The PDK used here is ASAP7 with modified .lib files: the timing, capacitance and power values were changed, while the .lef, .gds and wire RC files are unchanged. All results below are for the modified .lib, and differ from what the original PDK gives.

File: src/rtl/ddr3_burst_slots.sv
// ddr3_burst_slots: per-cycle beat schedule that shifts toward the head, claims BL slots at a latency and flags overlap
module ddr3_burst_slots #(
    parameter int D  = 19,
    parameter int AW = 12,
    parameter int BL = 8,
    parameter int LW = 4
) (
    input  logic          clk_i,
    input  logic          rst_i,
    input  logic          claim_i,
    input  logic [LW-1:0] lat_i,
    input  logic [AW-1:0] base_i,
    output logic          conflict_o,
    output logic          head_v_o,
    output logic [AW-1:0] head_addr_o
);
    logic [D-1:0]         v_q, v_d, hit;
    logic [D-1:0][AW-1:0] a_q, a_d;

    // Slot j after the shift is consumed lat+offset edges from now; a claimed beat wraps inside its 8-column block
    always_comb begin
        v_d = v_q >> 1;
        a_d = a_q >> AW;
        hit = '0;
        for (int j = 0; j < D; j++) begin
            hit[j] = (j + 1 >= int'(lat_i)) && (j + 1 < int'(lat_i) + BL);
            if (claim_i && hit[j]) begin
                v_d[j] = 1'b1;
                a_d[j] = {base_i[AW-1:3], base_i[2:0] + 3'(j + 1 - int'(lat_i))};
            end
        end
    end

    assign conflict_o  = |(hit & (v_q >> 1));
    assign head_v_o    = v_q[0];
    assign head_addr_o = a_q[0];

    // Schedule register; reset abandons every pending beat
    always_ff @(posedge clk_i) begin
        if (rst_i) begin
            v_q <= '0;
            a_q <= '0;
        end else begin
            v_q <= v_d;
            a_q <= a_d;
        end
    end
endmodule

File: config.mk
export PLATFORM = asap7
export DESIGN_NAME = ddr3_burst_slots
export DESIGN_NICKNAME = d
export VERILOG_FILES = /design/src/rtl/ddr3_burst_slots.sv
export SDC_FILE = /design/constraint.sdc
export NUM_CORES = 1
export LEC_CHECK = 0
export BC_NLDM_LIB_FILES = /design/modified/asap7sc7p5t_AO_RVT_FF_nldm_211120.lib /design/modified/asap7sc7p5t_INVBUF_RVT_FF_nldm_220122.lib /design/modified/asap7sc7p5t_OA_RVT_FF_nldm_211120.lib /design/modified/asap7sc7p5t_SIMPLE_RVT_FF_nldm_211120.lib /design/modified/asap7sc7p5t_SEQ_RVT_FF_nldm_220123.lib
export BUFFER_PORTS_ARGS = -buffer_cell BUFx2_ASAP7_75t_R
export CORE_ASPECT_RATIO = 0.9
export CORE_MARGIN = 0.75
export CORE_UTILIZATION = 41
export CORNER = BC
export DETAILED_ROUTE_END_ITERATION = 12
export PLACE_DENSITY_LB_ADDON = 0.08
export SYNTH_ARGS = -nofsm -noshare
export SYNTH_HDL_FRONTEND = slang
export SYNTH_SLANG_ARGS = --single-unit
File: constraint.sdc
# times in ps, capacitances in fF
create_clock -name clk_i -period 330 [get_ports clk_i]
set_input_delay 49.5 -clock clk_i [delete_from_list [all_inputs] [get_ports clk_i]]
set_output_delay 49.5 -clock clk_i [all_outputs]
set_load 2 [all_outputs]
File: asap7_excerpts/config.mk
# From asap7/config.mk (excerpt)
# A value set with ?= is a default, which the design's own settings replace.
export DONT_USE_CELLS          = *x1p*_ASAP7* *xp*_ASAP7*
export DONT_USE_CELLS          += SDF* ICG*
export IO_PLACER_H             ?= M4
export IO_PLACER_V             ?= M5
export PLACE_DENSITY ?= 0.60
export MIN_ROUTING_LAYER       ?= M2
export MIN_CLK_ROUTING_LAYER   ?= M4
export MAX_ROUTING_LAYER       ?= M7
File: asap7_excerpts/tech.lef
# From asap7/lef/asap7_tech_1x_201209.lef (excerpt)
LAYER M1
  TYPE ROUTING ;
  DIRECTION VERTICAL ;
  PITCH 0.036 ;
  WIDTH 0.018 ;
END M1
LAYER M2
  TYPE ROUTING ;
  DIRECTION HORIZONTAL ;
  WIDTH 0.018 ;
  PITCH 0.045 0.036 ;
END M2
LAYER M3
  TYPE ROUTING ;
  DIRECTION VERTICAL ;
  PITCH 0.036 ;
  WIDTH 0.018 ;
END M3
LAYER M4
  TYPE ROUTING ;
  DIRECTION HORIZONTAL ;
  PITCH 0.048 ;
  WIDTH 0.024 ;
END M4
LAYER M5
  TYPE ROUTING ;
  DIRECTION VERTICAL ;
  PITCH 0.048 ;
  WIDTH 0.024 ;
END M5
LAYER M6
  TYPE ROUTING ;
  DIRECTION HORIZONTAL ;
  PITCH 0.064 ;
  WIDTH 0.032 ;
END M6
LAYER M7
  TYPE ROUTING ;
  DIRECTION VERTICAL ;
  PITCH 0.064 ;
  WIDTH 0.032 ;
  TYPE ROUTING ;
  DIRECTION VERTICAL ;
END M7
# From asap7/lef/asap7sc7p5t_28_R_1x_220121a.lef (excerpt)
SITE asap7sc7p5t
  CLASS CORE ;
  SIZE 0.054 BY 0.270 ;
END asap7sc7p5t
File: asap7_excerpts/setRC.tcl
# From asap7/setRC.tcl (excerpt)
# kohm/um and fF/um, for estimates until the routed wires are extracted.
set_layer_rc -layer M2 -resistance 4.62311E-02 -capacitance 1.84542E-01
set_layer_rc -layer M3 -resistance 3.63251E-02 -capacitance 1.53955E-01
set_layer_rc -layer M4 -resistance 2.03083E-02 -capacitance 1.89434E-01
set_layer_rc -layer M5 -resistance 1.93005E-02 -capacitance 1.71593E-01
set_layer_rc -layer M6 -resistance 1.18619E-02 -capacitance 1.76146E-01
set_layer_rc -layer M7 -resistance 1.25311E-02 -capacitance 1.47030E-01
set_wire_rc -signal -resistance 3.23151E-02 -capacitance 1.73323E-01
set_wire_rc -clock -resistance 5.13971E-02 -capacitance 1.44549E-01
File: asap7_excerpts/modified/cells.lib
/* modified .lib: these are not the original PDK's values */
/* An excerpt, not the whole library; the values are the modified ones that the flow read. Cells:
   for some kinds of gate, the type with the most instances after synthesis (run 1). It also covers
   part of the worst setup path after synthesis (run 1). Some of that path's arcs have their delay
   table, with only the index points near the path's slews and loads. Further tables are examples,
   with their first few index points only. All files have the units and conditions of the first.
   Other cells, attributes and tables are omitted. */
/* /design/modified/asap7sc7p5t_AO_RVT_FF_nldm_211120.lib (modified) */
library (asap7sc7p5t_AO_RVT_FF_nldm_211120) {
  delay_model : table_lookup;
  capacitive_load_unit (1,ff);
  leakage_power_unit : "1pW";
  time_unit : "1ps";
  voltage_unit : "1V";
  input_threshold_pct_fall : 50;
  input_threshold_pct_rise : 50;
  nom_voltage : 0.77;
  output_threshold_pct_fall : 50;
  output_threshold_pct_rise : 50;
  slew_lower_threshold_pct_fall : 10;
  slew_lower_threshold_pct_rise : 10;
  slew_upper_threshold_pct_fall : 90;
  slew_upper_threshold_pct_rise : 90;
  lu_table_template (delay_template_7x7_x1) {
    variable_1 : input_net_transition;
    variable_2 : total_output_net_capacitance;
  }
  cell (AOI21x1_ASAP7_75t_R) {
    area : 0.11664;
    leakage_power () {
      value : 94.5273;
    }
    pin (Y) {
      direction : output;
      function : "(!A1 * !B) + (!A2 * !B)";
      timing () {
        related_pin : "A1";
        timing_sense : negative_unate;
        timing_type : combinational;
        cell_rise (delay_template_7x7_x1) {
          index_1 ("5, 10");
          index_2 ("0.36, 0.72");
          values ( \
            "6.44559, 7.56472", \
            "7.46102, 8.70515" \
          );
        }
      }
    }
    pin (A1) {
      direction : input;
      capacitance : 0.991832;
      rise_capacitance : 0.978624;
      fall_capacitance : 0.991832;
    }
    pin (A2) {
      direction : input;
      capacitance : 0.871816;
      rise_capacitance : 0.871072;
      fall_capacitance : 0.871816;
    }
    pin (B) {
      direction : input;
      capacitance : 0.993296;
      rise_capacitance : 0.993296;
      fall_capacitance : 0.991304;
    }
  }
}
/* /design/modified/asap7sc7p5t_INVBUF_RVT_FF_nldm_220122.lib (modified) */
library (asap7sc7p5t_INVBUF_RVT_FF_nldm_211120) {
  lu_table_template (delay_template_7x7_x1) {
    variable_1 : input_net_transition;
    variable_2 : total_output_net_capacitance;
  }
  cell (BUFx2_ASAP7_75t_R) {
    area : 0.0729;
    leakage_power () {
      value : 87.8484;
    }
    pin (Y) {
      direction : output;
      function : "A";
    }
    pin (A) {
      direction : input;
      capacitance : 0.657828;
      rise_capacitance : 0.657828;
      fall_capacitance : 0.657445;
    }
  }
  cell (BUFx3_ASAP7_75t_R) {
    area : 0.08748;
    pin (Y) {
      direction : output;
      function : "A";
      timing () {
        related_pin : "A";
        timing_sense : positive_unate;
        timing_type : combinational;
        cell_rise (delay_template_7x7_x1) {
          index_1 ("5, 10, 20");
          index_2 ("2.88, 5.76, 11.52");
          values ( \
            "15.394, 18.7555, 24.9205", \
            "17.142, 20.4907, 26.6469", \
            "20.2942, 23.6575, 29.7639" \
          );
        }
      }
    }
    pin (A) {
      direction : input;
      capacitance : 0.790605;
      rise_capacitance : 0.790437;
      fall_capacitance : 0.790605;
    }
  }
  cell (INVx1_ASAP7_75t_R) {
    area : 0.04374;
    leakage_power () {
      value : 51.2074;
    }
    pin (Y) {
      direction : output;
      function : "!A";
      timing () {
        related_pin : "A";
        timing_sense : negative_unate;
        timing_type : combinational;
        cell_rise (delay_template_7x7_x1) {
          index_1 ("40, 80, 160");
          index_2 ("1.44, 2.88, 5.76");
          values ( \
            "16.9248, 23.5848, 33.6695", \
            "22.8692, 31.7471, 45.3236", \
            "31.1358, 42.9646, 61.4896" \
          );
        }
        cell_fall (delay_template_7x7_x1) {
          index_1 ("20, 40");
          index_2 ("1.44, 2.88");
          values ( \
            "11.1762, 15.7948", \
            "14.3184, 20.5637" \
          );
        }
      }
    }
    pin (A) {
      direction : input;
      capacitance : 0.704227;
      rise_capacitance : 0.704188;
      fall_capacitance : 0.704227;
    }
  }
}
/* /design/modified/asap7sc7p5t_OA_RVT_FF_nldm_211120.lib (modified) */
library (asap7sc7p5t_OA_RVT_FF_nldm_211120) {
  lu_table_template (delay_template_7x7_x1) {
    variable_1 : input_net_transition;
    variable_2 : total_output_net_capacitance;
  }
  power_lut_template (power_template_7x7_x1) {
    variable_1 : input_transition_time;
    variable_2 : total_output_net_capacitance;
  }
  cell (OA211x2_ASAP7_75t_R) {
    area : 0.11664;
    leakage_power () {
      value : 197.766;
    }
    pin (Y) {
      direction : output;
      function : "(A1 * B * C) + (A2 * B * C)";
      timing () {
        related_pin : "A1";
        timing_sense : positive_unate;
        timing_type : combinational;
        cell_rise (delay_template_7x7_x1) {
          index_1 ("20, 40");
          index_2 ("1.44, 2.88");
          values ( \
            "33.6223, 37.7071", \
            "40.042, 44.1836" \
          );
        }
      }
      internal_power () {
        related_pin : "C";
        when : "(!A1 * A2 * B)";
        rise_power (power_template_7x7_x1) {
          index_1 ("5, 10, 20");
          index_2 ("1.44, 2.88, 5.76");
          values ( \
            "0.152379, 0.156362, 0.162493", \
            "0.150966, 0.154814, 0.160998", \
            "0.149212, 0.152463, 0.154359" \
          );
        }
      }
    }
    pin (A1) {
      direction : input;
      capacitance : 0.519519;
      rise_capacitance : 0.515173;
      fall_capacitance : 0.519519;
    }
    pin (A2) {
      direction : input;
      capacitance : 0.547602;
      rise_capacitance : 0.547264;
      fall_capacitance : 0.547602;
    }
    pin (B) {
      direction : input;
      capacitance : 0.419536;
      rise_capacitance : 0.419536;
      fall_capacitance : 0.413079;
    }
    pin (C) {
      direction : input;
      capacitance : 0.429371;
      rise_capacitance : 0.429371;
      fall_capacitance : 0.421576;
    }
  }
}
/* /design/modified/asap7sc7p5t_SIMPLE_RVT_FF_nldm_211120.lib (modified) */
library (asap7sc7p5t_SIMPLE_RVT_FF_nldm_250407) {
  lu_table_template (delay_template_7x7) {
    variable_1 : input_net_transition;
    variable_2 : total_output_net_capacitance;
  }
  power_lut_template (power_template_7x7) {
    variable_1 : input_transition_time;
    variable_2 : total_output_net_capacitance;
  }
  cell (AND2x2_ASAP7_75t_R) {
    area : 0.08748;
    cell_leakage_power : 122.462;
    leakage_power () {
      value : 122.462;
    }
    pin (Y) {
      direction : output;
      function : "(A * B)";
      timing () {
        related_pin : "A";
        timing_sense : positive_unate;
        timing_type : combinational;
        cell_rise (delay_template_7x7) {
          index_1 ("5, 10, 20");
          index_2 ("1.44, 2.88, 5.76");
          values ( \
            "14.6598, 17.17, 21.5001", \
            "15.6383, 18.1461, 22.4705", \
            "17.3846, 19.9057, 24.2429" \
          );
        }
      }
    }
    pin (A) {
      direction : input;
      capacitance : 0.576838;
      rise_capacitance : 0.576838;
      fall_capacitance : 0.565321;
    }
    pin (B) {
      direction : input;
      capacitance : 0.588551;
      rise_capacitance : 0.587662;
      fall_capacitance : 0.588551;
    }
  }
  cell (FAx1_ASAP7_75t_R) {
    area : 0.20412;
    cell_leakage_power : 267.591;
    leakage_power () {
      value : 267.591;
    }
    pin (CON) {
      direction : output;
      function : "(!A * !B) + (!A * !CI) + (!B * !CI)";
    }
    pin (SN) {
      direction : output;
      function : "(A * B * !CI) + (A * !B * CI) + (!A * B * CI) + (!A * !B * !CI)";
      timing () {
        related_pin : "CI";
        timing_sense : non_unate;
        timing_type : combinational;
        cell_fall (delay_template_7x7) {
          index_1 ("20, 40");
          index_2 ("2.88, 5.76, 11.52");
          values ( \
            "60.2767, 97.5598, 171.707", \
            "66.7073, 104.155, 178.385" \
          );
        }
      }
    }
    pin (A) {
      direction : input;
      capacitance : 1.83895;
      rise_capacitance : 1.83895;
      fall_capacitance : 1.83726;
    }
    pin (B) {
      direction : input;
      capacitance : 2.01778;
      rise_capacitance : 2.01484;
      fall_capacitance : 2.01778;
    }
    pin (CI) {
      direction : input;
      capacitance : 1.48616;
      rise_capacitance : 1.48414;
      fall_capacitance : 1.48616;
    }
  }
  cell (NAND2x1_ASAP7_75t_R) {
    area : 0.08748;
    cell_leakage_power : 86.8971;
    leakage_power () {
      value : 86.8971;
    }
    pin (Y) {
      direction : output;
      function : "(!A) + (!B)";
      timing () {
        related_pin : "A";
        timing_sense : negative_unate;
        timing_type : combinational;
        cell_rise (delay_template_7x7) {
          index_1 ("10, 20");
          index_2 ("1.44, 2.88, 5.76");
          values ( \
            "12.8913, 17.3193, 25.9909", \
            "16.6007, 21.2033, 29.8906" \
          );
        }
      }
      internal_power () {
        related_pin : "B";
        rise_power (power_template_7x7) {
          index_1 ("5, 10");
          index_2 ("0.72, 1.44, 2.88");
          values ( \
            "0.253812, 0.277499, 0.299171", \
            "0.231492, 0.252042, 0.275945" \
          );
        }
      }
    }
    pin (A) {
      direction : input;
      capacitance : 0.938713;
      rise_capacitance : 0.938713;
      fall_capacitance : 0.90942;
    }
    pin (B) {
      direction : input;
      capacitance : 0.940078;
      rise_capacitance : 0.938678;
      fall_capacitance : 0.940078;
    }
  }
  cell (OR3x1_ASAP7_75t_R) {
    area : 0.08748;
    cell_leakage_power : 128.868;
    leakage_power () {
      value : 128.868;
    }
    pin (Y) {
      direction : output;
      function : "(A) + (B) + (C)";
      timing () {
        related_pin : "A";
        timing_sense : positive_unate;
        timing_type : combinational;
        cell_rise (delay_template_7x7) {
          index_1 ("5, 10");
          index_2 ("0.72, 1.44");
          values ( \
            "11.1838, 13.514", \
            "12.7593, 15.0924" \
          );
        }
      }
    }
    pin (A) {
      direction : input;
      capacitance : 0.679843;
      rise_capacitance : 0.679843;
      fall_capacitance : 0.678566;
    }
    pin (B) {
      direction : input;
      capacitance : 0.637714;
      rise_capacitance : 0.625518;
      fall_capacitance : 0.637714;
    }
    pin (C) {
      direction : input;
      capacitance : 0.672119;
      rise_capacitance : 0.65849;
      fall_capacitance : 0.672119;
    }
  }
  cell (XNOR2x1_ASAP7_75t_R) {
    area : 0.17496;
    cell_leakage_power : 134.194;
    leakage_power () {
      value : 134.194;
    }
    pin (Y) {
      direction : output;
      function : "(A * B) + (!A * !B)";
      timing () {
        related_pin : "A";
        timing_sense : non_unate;
        timing_type : combinational;
        cell_rise (delay_template_7x7) {
          index_1 ("5, 10, 20");
          index_2 ("0.72, 1.44, 2.88");
          values ( \
            "12.3804, 15.6884, 22.0453", \
            "14.9992, 18.2449, 24.5966", \
            "19.1342, 23.1579, 29.9449" \
          );
        }
      }
    }
    pin (A) {
      direction : input;
      capacitance : 1.31135;
      rise_capacitance : 1.27653;
      fall_capacitance : 1.31135;
    }
    pin (B) {
      direction : input;
      capacitance : 1.32541;
      rise_capacitance : 1.31426;
      fall_capacitance : 1.32541;
    }
  }
}
/* /design/modified/asap7sc7p5t_SEQ_RVT_FF_nldm_220123.lib (modified) */
library (asap7sc7p5t_SEQ_RVT_FF_nldm_220123) {
  lu_table_template (delay_template_7x7) {
    variable_1 : input_net_transition;
    variable_2 : total_output_net_capacitance;
  }
  power_lut_template (passive_power_template_7x1) {
    variable_1 : input_transition_time;
  }
  cell (DFFHQNx1_ASAP7_75t_R) {
    area : 0.2916;
    leakage_power () {
      value : 159.74;
    }
    pin (QN) {
      direction : output;
      function : "IQN";
      timing () {
        related_pin : "CLK";
        timing_sense : non_unate;
        timing_type : rising_edge;
        cell_rise (delay_template_7x7) {
          index_1 ("5, 10");
          index_2 ("0.72, 1.44");
          values ( \
            "45.5691, 50.0664", \
            "47.6925, 52.1361" \
          );
        }
      }
    }
    pin (CLK) {
      direction : input;
      capacitance : 0.422828;
      rise_capacitance : 0.419134;
      fall_capacitance : 0.422828;
      internal_power () {
        when : "(!D * !QN)";
        fall_power (passive_power_template_7x1) {
          index_1 ("5, 10");
          values ( \
            "0.437963, 0.434428" \
          );
        }
      }
    }
    pin (D) {
      direction : input;
      capacitance : 0.503293;
      rise_capacitance : 0.503293;
      fall_capacitance : 0.501597;
    }
    ff (IQN,IQNN) {
      clocked_on : "CLK";
      next_state : "!D";
    }
  }
}
Results with the modified .lib:
=== The excerpt's cells in the synthesized netlist (run 1) ===
{| class="wikitable"
|+ Instances and area
! library cell !! count !! total area (µm²)
|-
| DFFHQNx1 || 247 || 72.025
|-
| NAND2x1 || 227 || 19.858
|-
| OA211x2 || 215 || 25.078
|-
| BUFx2 || 80 || 5.832
|-
| INVx1 || 33 || 1.443
|-
| AOI21x1 || 18 || 2.100
|-
| AND2x2 || 15 || 1.312
|-
| BUFx3 || 10 || 0.875
|-
| OR3x1 || 10 || 0.875
|-
| XNOR2x1 || 6 || 1.050
|-
| FAx1 || 2 || 0.408
|-
| other types (20) || 57 || 6.648
|-
| all cells || 920 || 137.504
|}

=== Worst setup path after synthesis (run 1), arc by arc ===
OpenSTA, ideal clock, no wires.

* Path type: input -> register
* Input arrival: 49.5 ps

{| class="wikitable"
|+ Arc by arc
! library cell !! timing arc !! edges !! input slew (ps) !! fanout !! load capacitance (fF) !! arc delay (ps) !! output arrival (ps)
|-
| BUFx3 || A -> Y || rise -> rise || 0.0 || 10 || 7.34 || 18.7 || 68.2
|-
| INVx1 || A -> Y || rise -> fall || 20.5 || 3 || 2.08 || 13.3 || 81.6
|-
| NAND2x1 || A -> Y || fall -> rise || 16.4 || 4 || 3.64 || 22.1 || 103.6
|-
| FAx1 || CI -> SN || rise -> fall || 31.5 || 6 || 3.35 || 70.0 || 173.7
|-
| INVx1 || A -> Y || fall -> rise || 56.2 || 5 || 2.58 || 25.3 || 199.0
|-
| OA211x2 || A1 -> Y || rise -> rise || 31.2 || 1 || 0.50 || 34.5 || 233.5
|}

* Arrival: 233.5 ps
* Required time: 309.6 ps
* Setup slack: 76.1 ps

Results with the modified .lib:
==> qor.txt, run 1 <==
io pins -> 33
hpwl dp -> 1.506 mm
CTS sink cnt -> 247
Setup Skew -> 6.225 ps
most numerous cell on the critical path -> OR3x1
Final Hold Fails -> 0
leakage power -> 0.1094 µW
top_reg_cell synth -> DFFHQNx1
Die H -> 18.87 µm
maximum clock path buffer count -> 3
worst path bufs/invs -> 1
setup_tns -> 0 ps
top cells by area, synth -> DFFHQNx1 (52%), OA211x2 (18%), NAND2x1 (14%), BUFx2 (4.2%), AOI21x1 (1.5%)
CTS tree -> built
vias in the first global route -> 7,286
CP endpoint kind -> primary output
drt drc -> 0
clock root cell -> BUFx4
final setup fails -> 0
M4 WL -> 147 µm
core area -> 333.1 µm²
placed cell count -> 1,005
CP max FO -> 2
Slew @ Worst Pin -> 167.5 ps
Initial DRC Count -> 210
Max Slew Vio Count -> 0
ANT nets after route -> 0
die width -> 20.80 µm
Reg clk slew, reported paths -> 14 ps
largest net degree at the start of global routing -> 57
Routed WL -> 2.332 mm
H-tree depth -> 1
Synth cell types -> 31
grt ovf -> 0
#FFs+latches synth -> 247
count leader, synth -> DFFHQNx1
CP Data Required Time -> 281 ps
gr usage total -> 0.07164
fin crit share -> 0.9626
DR WL/cell -> 2.219 µm
Synthesis Warnings -> 1
pwr/cell area -> 11,500 nW/µm²
Crit Path Class -> register to primary output
Seq/Total Area, Yosys -> 0.5238
critical path arrival -> 268 ps
Slew Limit Headroom -> 0.4765
Hold Crit Start -> base_i[8]
GP Congestion -> 0.5275
Worst VDD drop -> 3269 µV
share of cells above drive strength 1 -> 0.3857
TritonCTS buffer count -> 24
Die ar. -> 392.6 µm²
Antenna Cells -> 0
Clock Latency Late Sink -> 86 ps
Startpoint Class -> register
HP Class -> input port to register
row cnt -> 64
Worst path max stage delay -> 57 ps
IO Port Bufs -> 32
first-pass GRT wire length -> 3.711 mm
Max-Cap Viols -> 0
crit path from -> v_q[1]
M2 Wirelength -> 1.005 mm
Layout Nets -> 930
status -> complete, no violations
area leader, netlist -> DFFHQNx1
ys async rst share -> 0
most frequent cells after synthesis -> DFFHQNx1 (247), NAND2x1 (227), OA211x2 (215)
DR vias -> 7,828
Max Used Layer -> M5
Layout Cells excl Fill -> 1,051
DR WL M3 -> 1.132 mm
RSZ-0062 raised after global routing -> no
Synth Net Count -> 941
worst-path cell chain -> OA21x2 > OR3x1 > NAND2x1 > OR3x1 > OR4x1 > BUFx2
Avg Cell Area, Syn -> 0.1495 µm²
share of the synthesized area in the top cell type -> 0.5238
Crit path max-delay family -> simple AND/OR/NAND/NOR gates
Starting Density -> 0.4128
mapped cell area -> 137.5 µm²
r2r startpoint -> a_q[98]
Syn Inst Count -> 920
area delta synth->final -> 4.761%
Worst path slowest cell -> DFFHQNx1
Tmin final -> 317.7 ps
vias per cell -> 7.448
fmax -> 3.148 GHz
first-pass iteration count of the detailed router -> 3
## power breakdown
part / switching, µW / leakage, µW / internal, µW
registers: 30.6 / 0.0425 / 737
clock network: 335 / 0.00459 / 286
logic: 148 / 0.0623 / 119
## through the flow
step | power, µW | hold slack (ps) | cell area [µm²] | setup WS (ps) | utilization
final | 1656 | 3.416 | 144.1 | 12.33 | 0.4324
after CTS | 1669 | 0.6075 | 143.8 | 6.394 | 0.4317
after detailed placement | 1056 | 46.53 | 138.1 | 30.38 | 0.4146
after global routing | 1721 | 0.1865 | 144.1 | 0.8121 | 0.4324
after floorplan | 1017 | 43.37 | 137.5 | 76.07 | -
after global placement | 1053 | 46.31 | 138.1 | 31.07 | 0.4146
## path summary, 6_finish.rpt
kind | endpoint | depth (start not counted) | slack [ps]
setup reg to reg | a_q[86] | 2 | 214
setup / recovery | conflict_o | 6 | 12
hold / removal | a_q[224] | 2 | 3
hold reg to reg | v_q[6] | 1 | 44
## layout make-up
cell class,count,area [µm²]
inverters,35,1.589
flip-flops and latches,247,72.03
multi-input cells,543,56.56
clock buffers,39,5.395
clock inverters,1,0.08748
fillers,1526,189.1
repair buffers,58,4.666
well taps,128,3.732
## flip-flops by register name (all words and copies together), names as in the netlist
name,cells
a_q,216
v_q,19
head_addr_o,12
## kinds of logic after synthesis
| kind of cell | after synthesis | synth area share |
|---|---|---|
| buffers and inverters | 130 | 0.06489 |
| AOI/OAI and AO/OA | 259 | 0.2181 |
| adders and majority gates | 3 | 0.003923 |
| and+or+nand+nor | 268 | 0.1735 |
| DFF | 247 | 0.5238 |
| xor gates and xnor gates | 13 | 0.01580 |
## layer usage
metal | up-vias | global-route usage
M7 | - | 0
M6 | 0 | 0
M5 | 0 | 0.01231
M4 | 43 | 0.01849
M3 | 252 | 0.1421
M2 | 4417 | 0.1754
M1 | 3116 | -
## worst register-to-register path: cells and delay by family, from the launching register on
kind             cells  stage delay, ps
AO/OA/AOI/OAI        1              32
flip-flops           1              53
AND/OR/NAND/NOR      1              15
## repair_timing
action / in CTS / in global routing
endpoints found under the hold margin: 3 / 1
endpoints found under the setup margin: 0 / 1
setup buffers: 0 / 2
hold buffers: 3 / 1
gates resized for setup: 0 / 0
## cell usage in the layout, fill, tap and decap left out, types with 2 or more instances in the layout
cell type  Yosys  final
BUFx5          0      4
AND2x2        15     15
AO21x1        10     10
DFFHQNx1     247    247
OR3x1         10     10
XNOR2x1        6      6
OA21x2         8      8
BUFx3         10     20
OR4x1          3      3
XOR2x2         3      3
BUFx4          1      3
NAND2x2        5      5
OA211x2      215    215
INVx1         33     32
FAx1           2      2
AND3x1         5      5
XNOR2x2        4      4
INVx2          2      2
AO221x1        3      3
AOI211x1       2      2
AOI21x1       18     18
BUFx8          0     22
BUFx2         80     45
BUFx6f         3      2
NAND2x1      227    227
(Power assumes the default switching activity.)
==> run 2: changes to the inputs <==
--- a/config.mk
+++ b/config.mk
@@ -12,6 +12,7 @@
 export CORE_UTILIZATION = 41
 export CORNER = BC
 export DETAILED_ROUTE_END_ITERATION = 12
+export GPL_TIMING_DRIVEN = 0
 export PLACE_DENSITY_LB_ADDON = 0.08
 export SYNTH_ARGS = -nofsm -noshare
 export SYNTH_HDL_FRONTEND = slang
==> constraint.sdc (replaced) <==
# times in ps, capacitances in fF
create_clock -name clk_i -period 410 [get_ports clk_i]
set_input_delay 61.5 -clock clk_i [delete_from_list [all_inputs] [get_ports clk_i]]
set_output_delay 61.5 -clock clk_i [all_outputs]
set_load 2 [all_outputs]
Results with the modified .lib:
==> qor.txt, run 2 (same netlist as run 1, synthesis figures left out) <==
status -> complete, no violations
crit path from -> lat_i[0]
sw frac -> 0.3141 (+0.003797)
first-pass iteration count of the detailed router -> 4 (+1)
Most Used Layer, Global Route -> M2
fmax -> 2.876 GHz
vias per cell -> 7.223 (-3.0%)
maximum clock path buffer count -> 3 (unchanged)
Comb power frac -> 0.167 (+0.006)
setup_tns -> 0 ps (unchanged)
Antenna Cells -> 0 (unchanged)
Hold Path Stages -> 3 (+1)
Starting Density -> 0.4128 (unchanged)
cell-internal power -> 958.8 µW (-16%)
max reg flops -> 216 (unchanged)
worst-path cell chain -> BUFx2 > BUFx3 > INVx1 > NAND2x1 > FAx1 > INVx1 > OA211x2
Routed WL -> 2.906 mm (+25%)
ANT nets after route -> 0 (unchanged)
M3 Use GR -> 0.1616 (+0.01954)
drt drc -> 0 (unchanged)
Initial DRC Count -> 193 (-8.1%)
Crit path max-delay family -> adder cells
register share of total power -> 0.444 (-0.020)
commonest non-fill, non-tap cells in the layout -> DFFHQNx1 (247), NAND2x1 (227), OA211x2 (215)
DR vias -> 8,126 (+3.8%)
die width -> 20.80 µm (unchanged)
M2 Wirelength -> 1.351 mm (+34%)
io pins -> 33 (unchanged)
Final Hold Fails -> 0 (unchanged)
vias in the first global route -> 6,985 (-4.1%)
IO Port Bufs -> 32 (unchanged)
GP Congestion -> 0.6032 (+14%)
HP Class -> input port to register
leakage power -> 0.1140 µW (+4.3%)
Tmin final -> 347.7 ps
pwr/cell area -> 9325 nW/µm² (-19%)
grt ovf -> 0 (unchanged)
CP Data Required Time -> 480 ps (+199 ps)
CP endpoint kind -> register
first-pass GRT wire length -> 4.192 mm (+13%)
worst path bufs/invs -> 4 (+3)
area delta synth->final -> 9.034%
cell count along the critical path -> 7 (+1)
Slew @ Worst Pin -> 206.2 ps (+38.66 ps)
share of cells above drive strength 1 -> 0.4303 (+0.04459)
Max Slew Vio Count -> 0 (unchanged)
gr usage total -> 0.08809 (+0.01645)
CP max FO -> 10 (+8)
M4 WL -> 210 µm (+43%)
Power, Total -> 1398 µW (-16%)
largest net degree at the start of global routing -> 15 (-74%)
M4 global-route usage -> 0.02486 (+0.006364)
CTS sink cnt -> 247 (unchanged)
Worst path max stage delay -> 147 ps (+90 ps)
Reg with most FFs -> a_q
hpwl dp -> 2.113 mm (+40%)
most common cell after layout, fill and taps aside -> DFFHQNx1
core area -> 333.1 µm² (unchanged)
Worst VDD drop -> 2932 µV (-10%)
most numerous cell on the critical path -> INVx1
critical path arrival -> 417 ps (+149 ps)
Clock Latency Late Sink -> 87 ps (about the same)
M2 Use GR -> 0.2319 (+0.05651)
Max-Cap Viols -> 0 (unchanged)
TritonCTS buffer count -> 24 (unchanged)
Die ar. -> 392.6 µm² (unchanged)
H-tree depth -> 1 (unchanged)
Setup Skew -> 7.004 ps (+0.7792 ps)
Hold Crit Start -> rst_i
r2r startpoint -> a_q[106]
Worst path slowest cell -> FAx1
Layout Nets -> 1,000 (+7.5%)
final setup fails -> 0 (unchanged)
row cnt -> 64 (unchanged)
Reg clk slew, reported paths -> 14 ps (about the same)
RSZ-0062 raised after global routing -> no
cts repair resizes -> 0 (unchanged)
Startpoint Class -> input port
Clock Power Share -> 0.389 (+0.014)
fin crit share -> 0.8479
clock root cell -> BUFx4
Die H -> 18.87 µm (unchanged)
Slew Limit Headroom -> 0.3557 (-0.1208)
DR WL/cell -> 2.583 µm (+16%)
DR WL M3 -> 1.299 mm (+15%)
Crit Path Class -> input port to register
Switch Pwr -> 439.2 µW (-15%)
Reg2Reg Depth -> 2 (unchanged)
CTS tree -> built
-- run 2: cell types whose count changed in the layout (fill, tap and decap cells not counted), sizes merged --
cell	delta
BUF	+74
-- run 2: worst paths after layout --
path | endpoint | slack, ps
max | a_q[193] | 62
min | v_q[6] | 13
max reg2reg | a_q[94] | 277
min reg2reg | v_q[6] | 39
-- run 2: power by group through the flow --
stage	registers, µW	logic, µW	clock network, µW
finish	621	233	544
global route	623	245	579
CTS	621	233	552
detailed placement	638	232	0
global placement	638	232	0
floorplan	633	185	0
-- run 2: final cells by class --
cell class	count	area, µm²
Fill cell	1630	183.2
Sequential cell	247	72.03
Multi-Input combinational cell	543	56.56
Buffer	95	7.363
Clock buffer	43	6.197
Tap cell	128	3.732
Timing Repair Buffer	33	2.406
Inverter	35	1.560
Clock inverter	1	0.08748
-- run 2: what timing repair did --
item,4_1_cts,5_1_grt
setup buffers,0,0
hold buffers,1,0
endpoints found under the hold margin,1,0
endpoints found under the setup margin,0,0
-- run 2: worst register-to-register path: cells and delay by family, from the launching register on --
family / cells / stage delay, ps
flip-flops: 1 / 61
AND/OR/NAND/NOR: 1 / 19
AO/OA/AOI/OAI: 1 / 33
-- run 2: routing by layer --
layer / part of all wire / vias up
M7: 0 / -
M6: 0 / 0
M5: 0.015 / 0
M4: 0.072 / 50
M3: 0.45 / 350
M2: 0.46 / 4465
M1: - / 3261
-- run 2: stage by stage --
stage	hold slack, ps	setup WS (ps)	cell area [µm²]	cells	utilization
3_3_place_gp	45.12	-8.179	143.6	1080	0.4310
2_1_floorplan	43.37	138.0	137.5	920	-
5_1_grt	7.003	61.22	149.9	1125	0.4501
3_5_place_dp	45.00	-10.75	143.6	1080	0.4310
6_report	12.53	62.34	149.9	1125	0.4501
4_1_cts	6.990	68.74	149.9	1125	0.4501
==> run 3: changes to the inputs <==
==> constraint.sdc (replaced) <==
# times in ps, capacitances in fF
create_clock -name clk_i -period 290 [get_ports clk_i]
set_input_delay 43.5 -clock clk_i [delete_from_list [all_inputs] [get_ports clk_i]]
set_output_delay 43.5 -clock clk_i [all_outputs]
set_load 2 [all_outputs]
Results with the modified .lib:
==> qor.txt, run 3 (same netlist as run 1, synthesis figures left out) <==
status -> complete, but fails checks
failing checks -> negative setup slack
Reg area -> 72.03 µm² (unchanged)
GP Congestion -> 0.6032 (unchanged)
R2R Setup Slk -> 158 ps (-120 ps)
r2r startpoint -> a_q[106]
area used by multi-input combinational logic -> 56.56 µm² (unchanged)
post-route setup slack -> -25.89 ps (-88.23 ps)
post-route core utilization -> 0.4537 (+0.003589)
first-pass iteration count of the detailed router -> 4 (unchanged)
max reg flops -> 216 (unchanged)
IO Port Bufs -> 32 (unchanged)
Power, Total -> 1982 µW (+42%)
M2 Use GR -> 0.2327 (+0.0007386)
Die H -> 18.87 µm (unchanged)
pwr/cell area -> 13,110 nW/µm² (+41%)
CTS tree -> built
Slew @ Worst Pin -> 188.1 ps (-18.11 ps)
Hold Crit Start -> base_i[9]
final setup fails -> 2 (+2)
Setup Skew -> 6.651 ps (-0.3527 ps)
HP Class -> input port to register
drt drc -> 0 (unchanged)
Worst VDD drop -> 4156 µV (+42%)
Layout Cells excl Fill -> 1,140 (+1.3%)
Clock Latency Late Sink -> 86 ps (about the same)
first-pass GRT wire length -> 4.205 mm (+0.31%)
CP Data Required Time -> 247 ps (-233 ps)
Max-Cap Viols -> 0 (unchanged)
ANT nets after route -> 0 (unchanged)
core area -> 333.1 µm² (unchanged)
hpwl dp -> 2.113 mm (unchanged)
maximum clock path buffer count -> 3 (unchanged)
clock root cell -> BUFx4
crit path from -> v_q[12]
Die ar. -> 392.6 µm² (unchanged)
area delta synth->final -> 9.904%
RSZ-0062 raised after global routing -> yes
Tmin final -> 315.9 ps
Slew Limit Headroom -> 0.4123 (+0.05660)
critical path arrival -> 272 ps (-145 ps)
io pins -> 33 (unchanged)
fin crit share -> 1.089
setup_tns -> -29.90 ps (-29.90 ps)
CP endpoint kind -> primary output
CTS sink cnt -> 247 (unchanged)
vias in the first global route -> 7,043 (+0.83%)
DR WL/cell -> 2.556 µm (-1.0%)
Crit Path Class -> register to primary output
fmax -> 3.166 GHz
gr usage total -> 0.08829 (+0.0001931)
Startpoint Class -> register
Starting Density -> 0.4128 (unchanged)
M3 Use GR -> 0.1622 (+0.0006059)
Initial DRC Count -> 153 (-21%)
grt ovf -> 0 (unchanged)
Final Hold Fails -> 0 (unchanged)
Antenna Cells -> 0 (unchanged)
largest net degree at the start of global routing -> 15 (unchanged)
share of cells above drive strength 1 -> 0.4387 (+0.008444)
Most Used Layer, Global Route -> M2
leakage power -> 0.1151 µW (+0.90%)
vias per cell -> 7.191 (-0.44%)
Reg with most FFs -> a_q
M4 global-route usage -> 0.02456 (-0.0002983)
CP max FO -> 4 (-6)
most common cell after layout, fill and taps aside -> DFFHQNx1
Max Slew Vio Count -> 0 (unchanged)
fill cell count -> 1,642 (+0.74%)
placed cell count -> 1,080 (unchanged)
row cnt -> 64 (unchanged)
DR vias -> 8,198 (+0.89%)
commonest non-fill, non-tap cells in the layout -> DFFHQNx1 (247), NAND2x1 (227), OA211x2 (215)
Layout Nets -> 1,015 (+1.5%)
H-tree depth -> 1 (unchanged)
TritonCTS buffer count -> 24 (unchanged)
Routed WL -> 2.914 mm (+0.28%)
die width -> 20.80 µm (unchanged)
Reg clk slew, reported paths -> 15 ps (about the same)
-- run 3: changes by cell type in the layout (fill, tap and decap cells not counted) --
cell	previous run	this run
BUFx2	117	125
BUFx3	10	17
-- run 3: area by class of cell --
type | count | area share
plain buffers | 95 | 0.04872
flip-flops and latches | 247 | 0.4766
clock buffers | 43 | 0.04100
inverters | 35 | 0.01032
repair buffers | 48 | 0.02383
multi-input cells | 543 | 0.3742
well taps | 128 | 0.02470
clock inverters | 1 | 0.0005789
-- run 3: path summary, 6_finish.rpt --
path | endpoint | cells past startpoint
min | a_q[21] | 2
max | conflict_o | 6
max reg2reg | a_q[94] | 2
min reg2reg | v_q[6] | 1
-- run 3: report_power, final --
group | total, µW | switching, µW | internal, µW
sequential | 877 | 38.3 | 839
clock | 769 | 393 | 376
combinational | 335 | 191 | 145
total | 1980 | 622 | 1360
-- run 3: critical path, stage by stage, from the launching register on --
cell and delay [ps]:
DFFHQNx1 62, INVx1 9, AO221x1 24, AO221x1 24, OA21x2 18, OR4x1 29
BUFx3 19
-- run 3: through the flow --
stage	cell area [µm²]	hold slack [ps]	worst slack, ps
4_1_cts	150.7	0.006745	-30.90
3_3_place_gp	143.6	45.12	-110.2
3_5_place_dp	143.6	45.00	-112.8
5_1_grt	151.1	3.336	-37.65
6_report	151.1	5.342	-25.89
2_1_floorplan	137.5	43.37	42.07
-- run 3: routing by layer --
layer | part of all wire | wire length [µm]
M7 | 0 | 0
M6 | 0.00034 | 1
M5 | 0.016 | 46
M4 | 0.075 | 218
M3 | 0.45 | 1304
M2 | 0.46 | 1343
-- run 3: repair_timing --
item | 4_1_cts | 5_1_grt
setup endpoints to repair | 6 | 1
endpoints found under the hold margin | 26 | 4
pin swaps | 2 | 0
resized for setup | 1 | 0
setup buffers | 3 | 3
hold buffers | 8 | 2
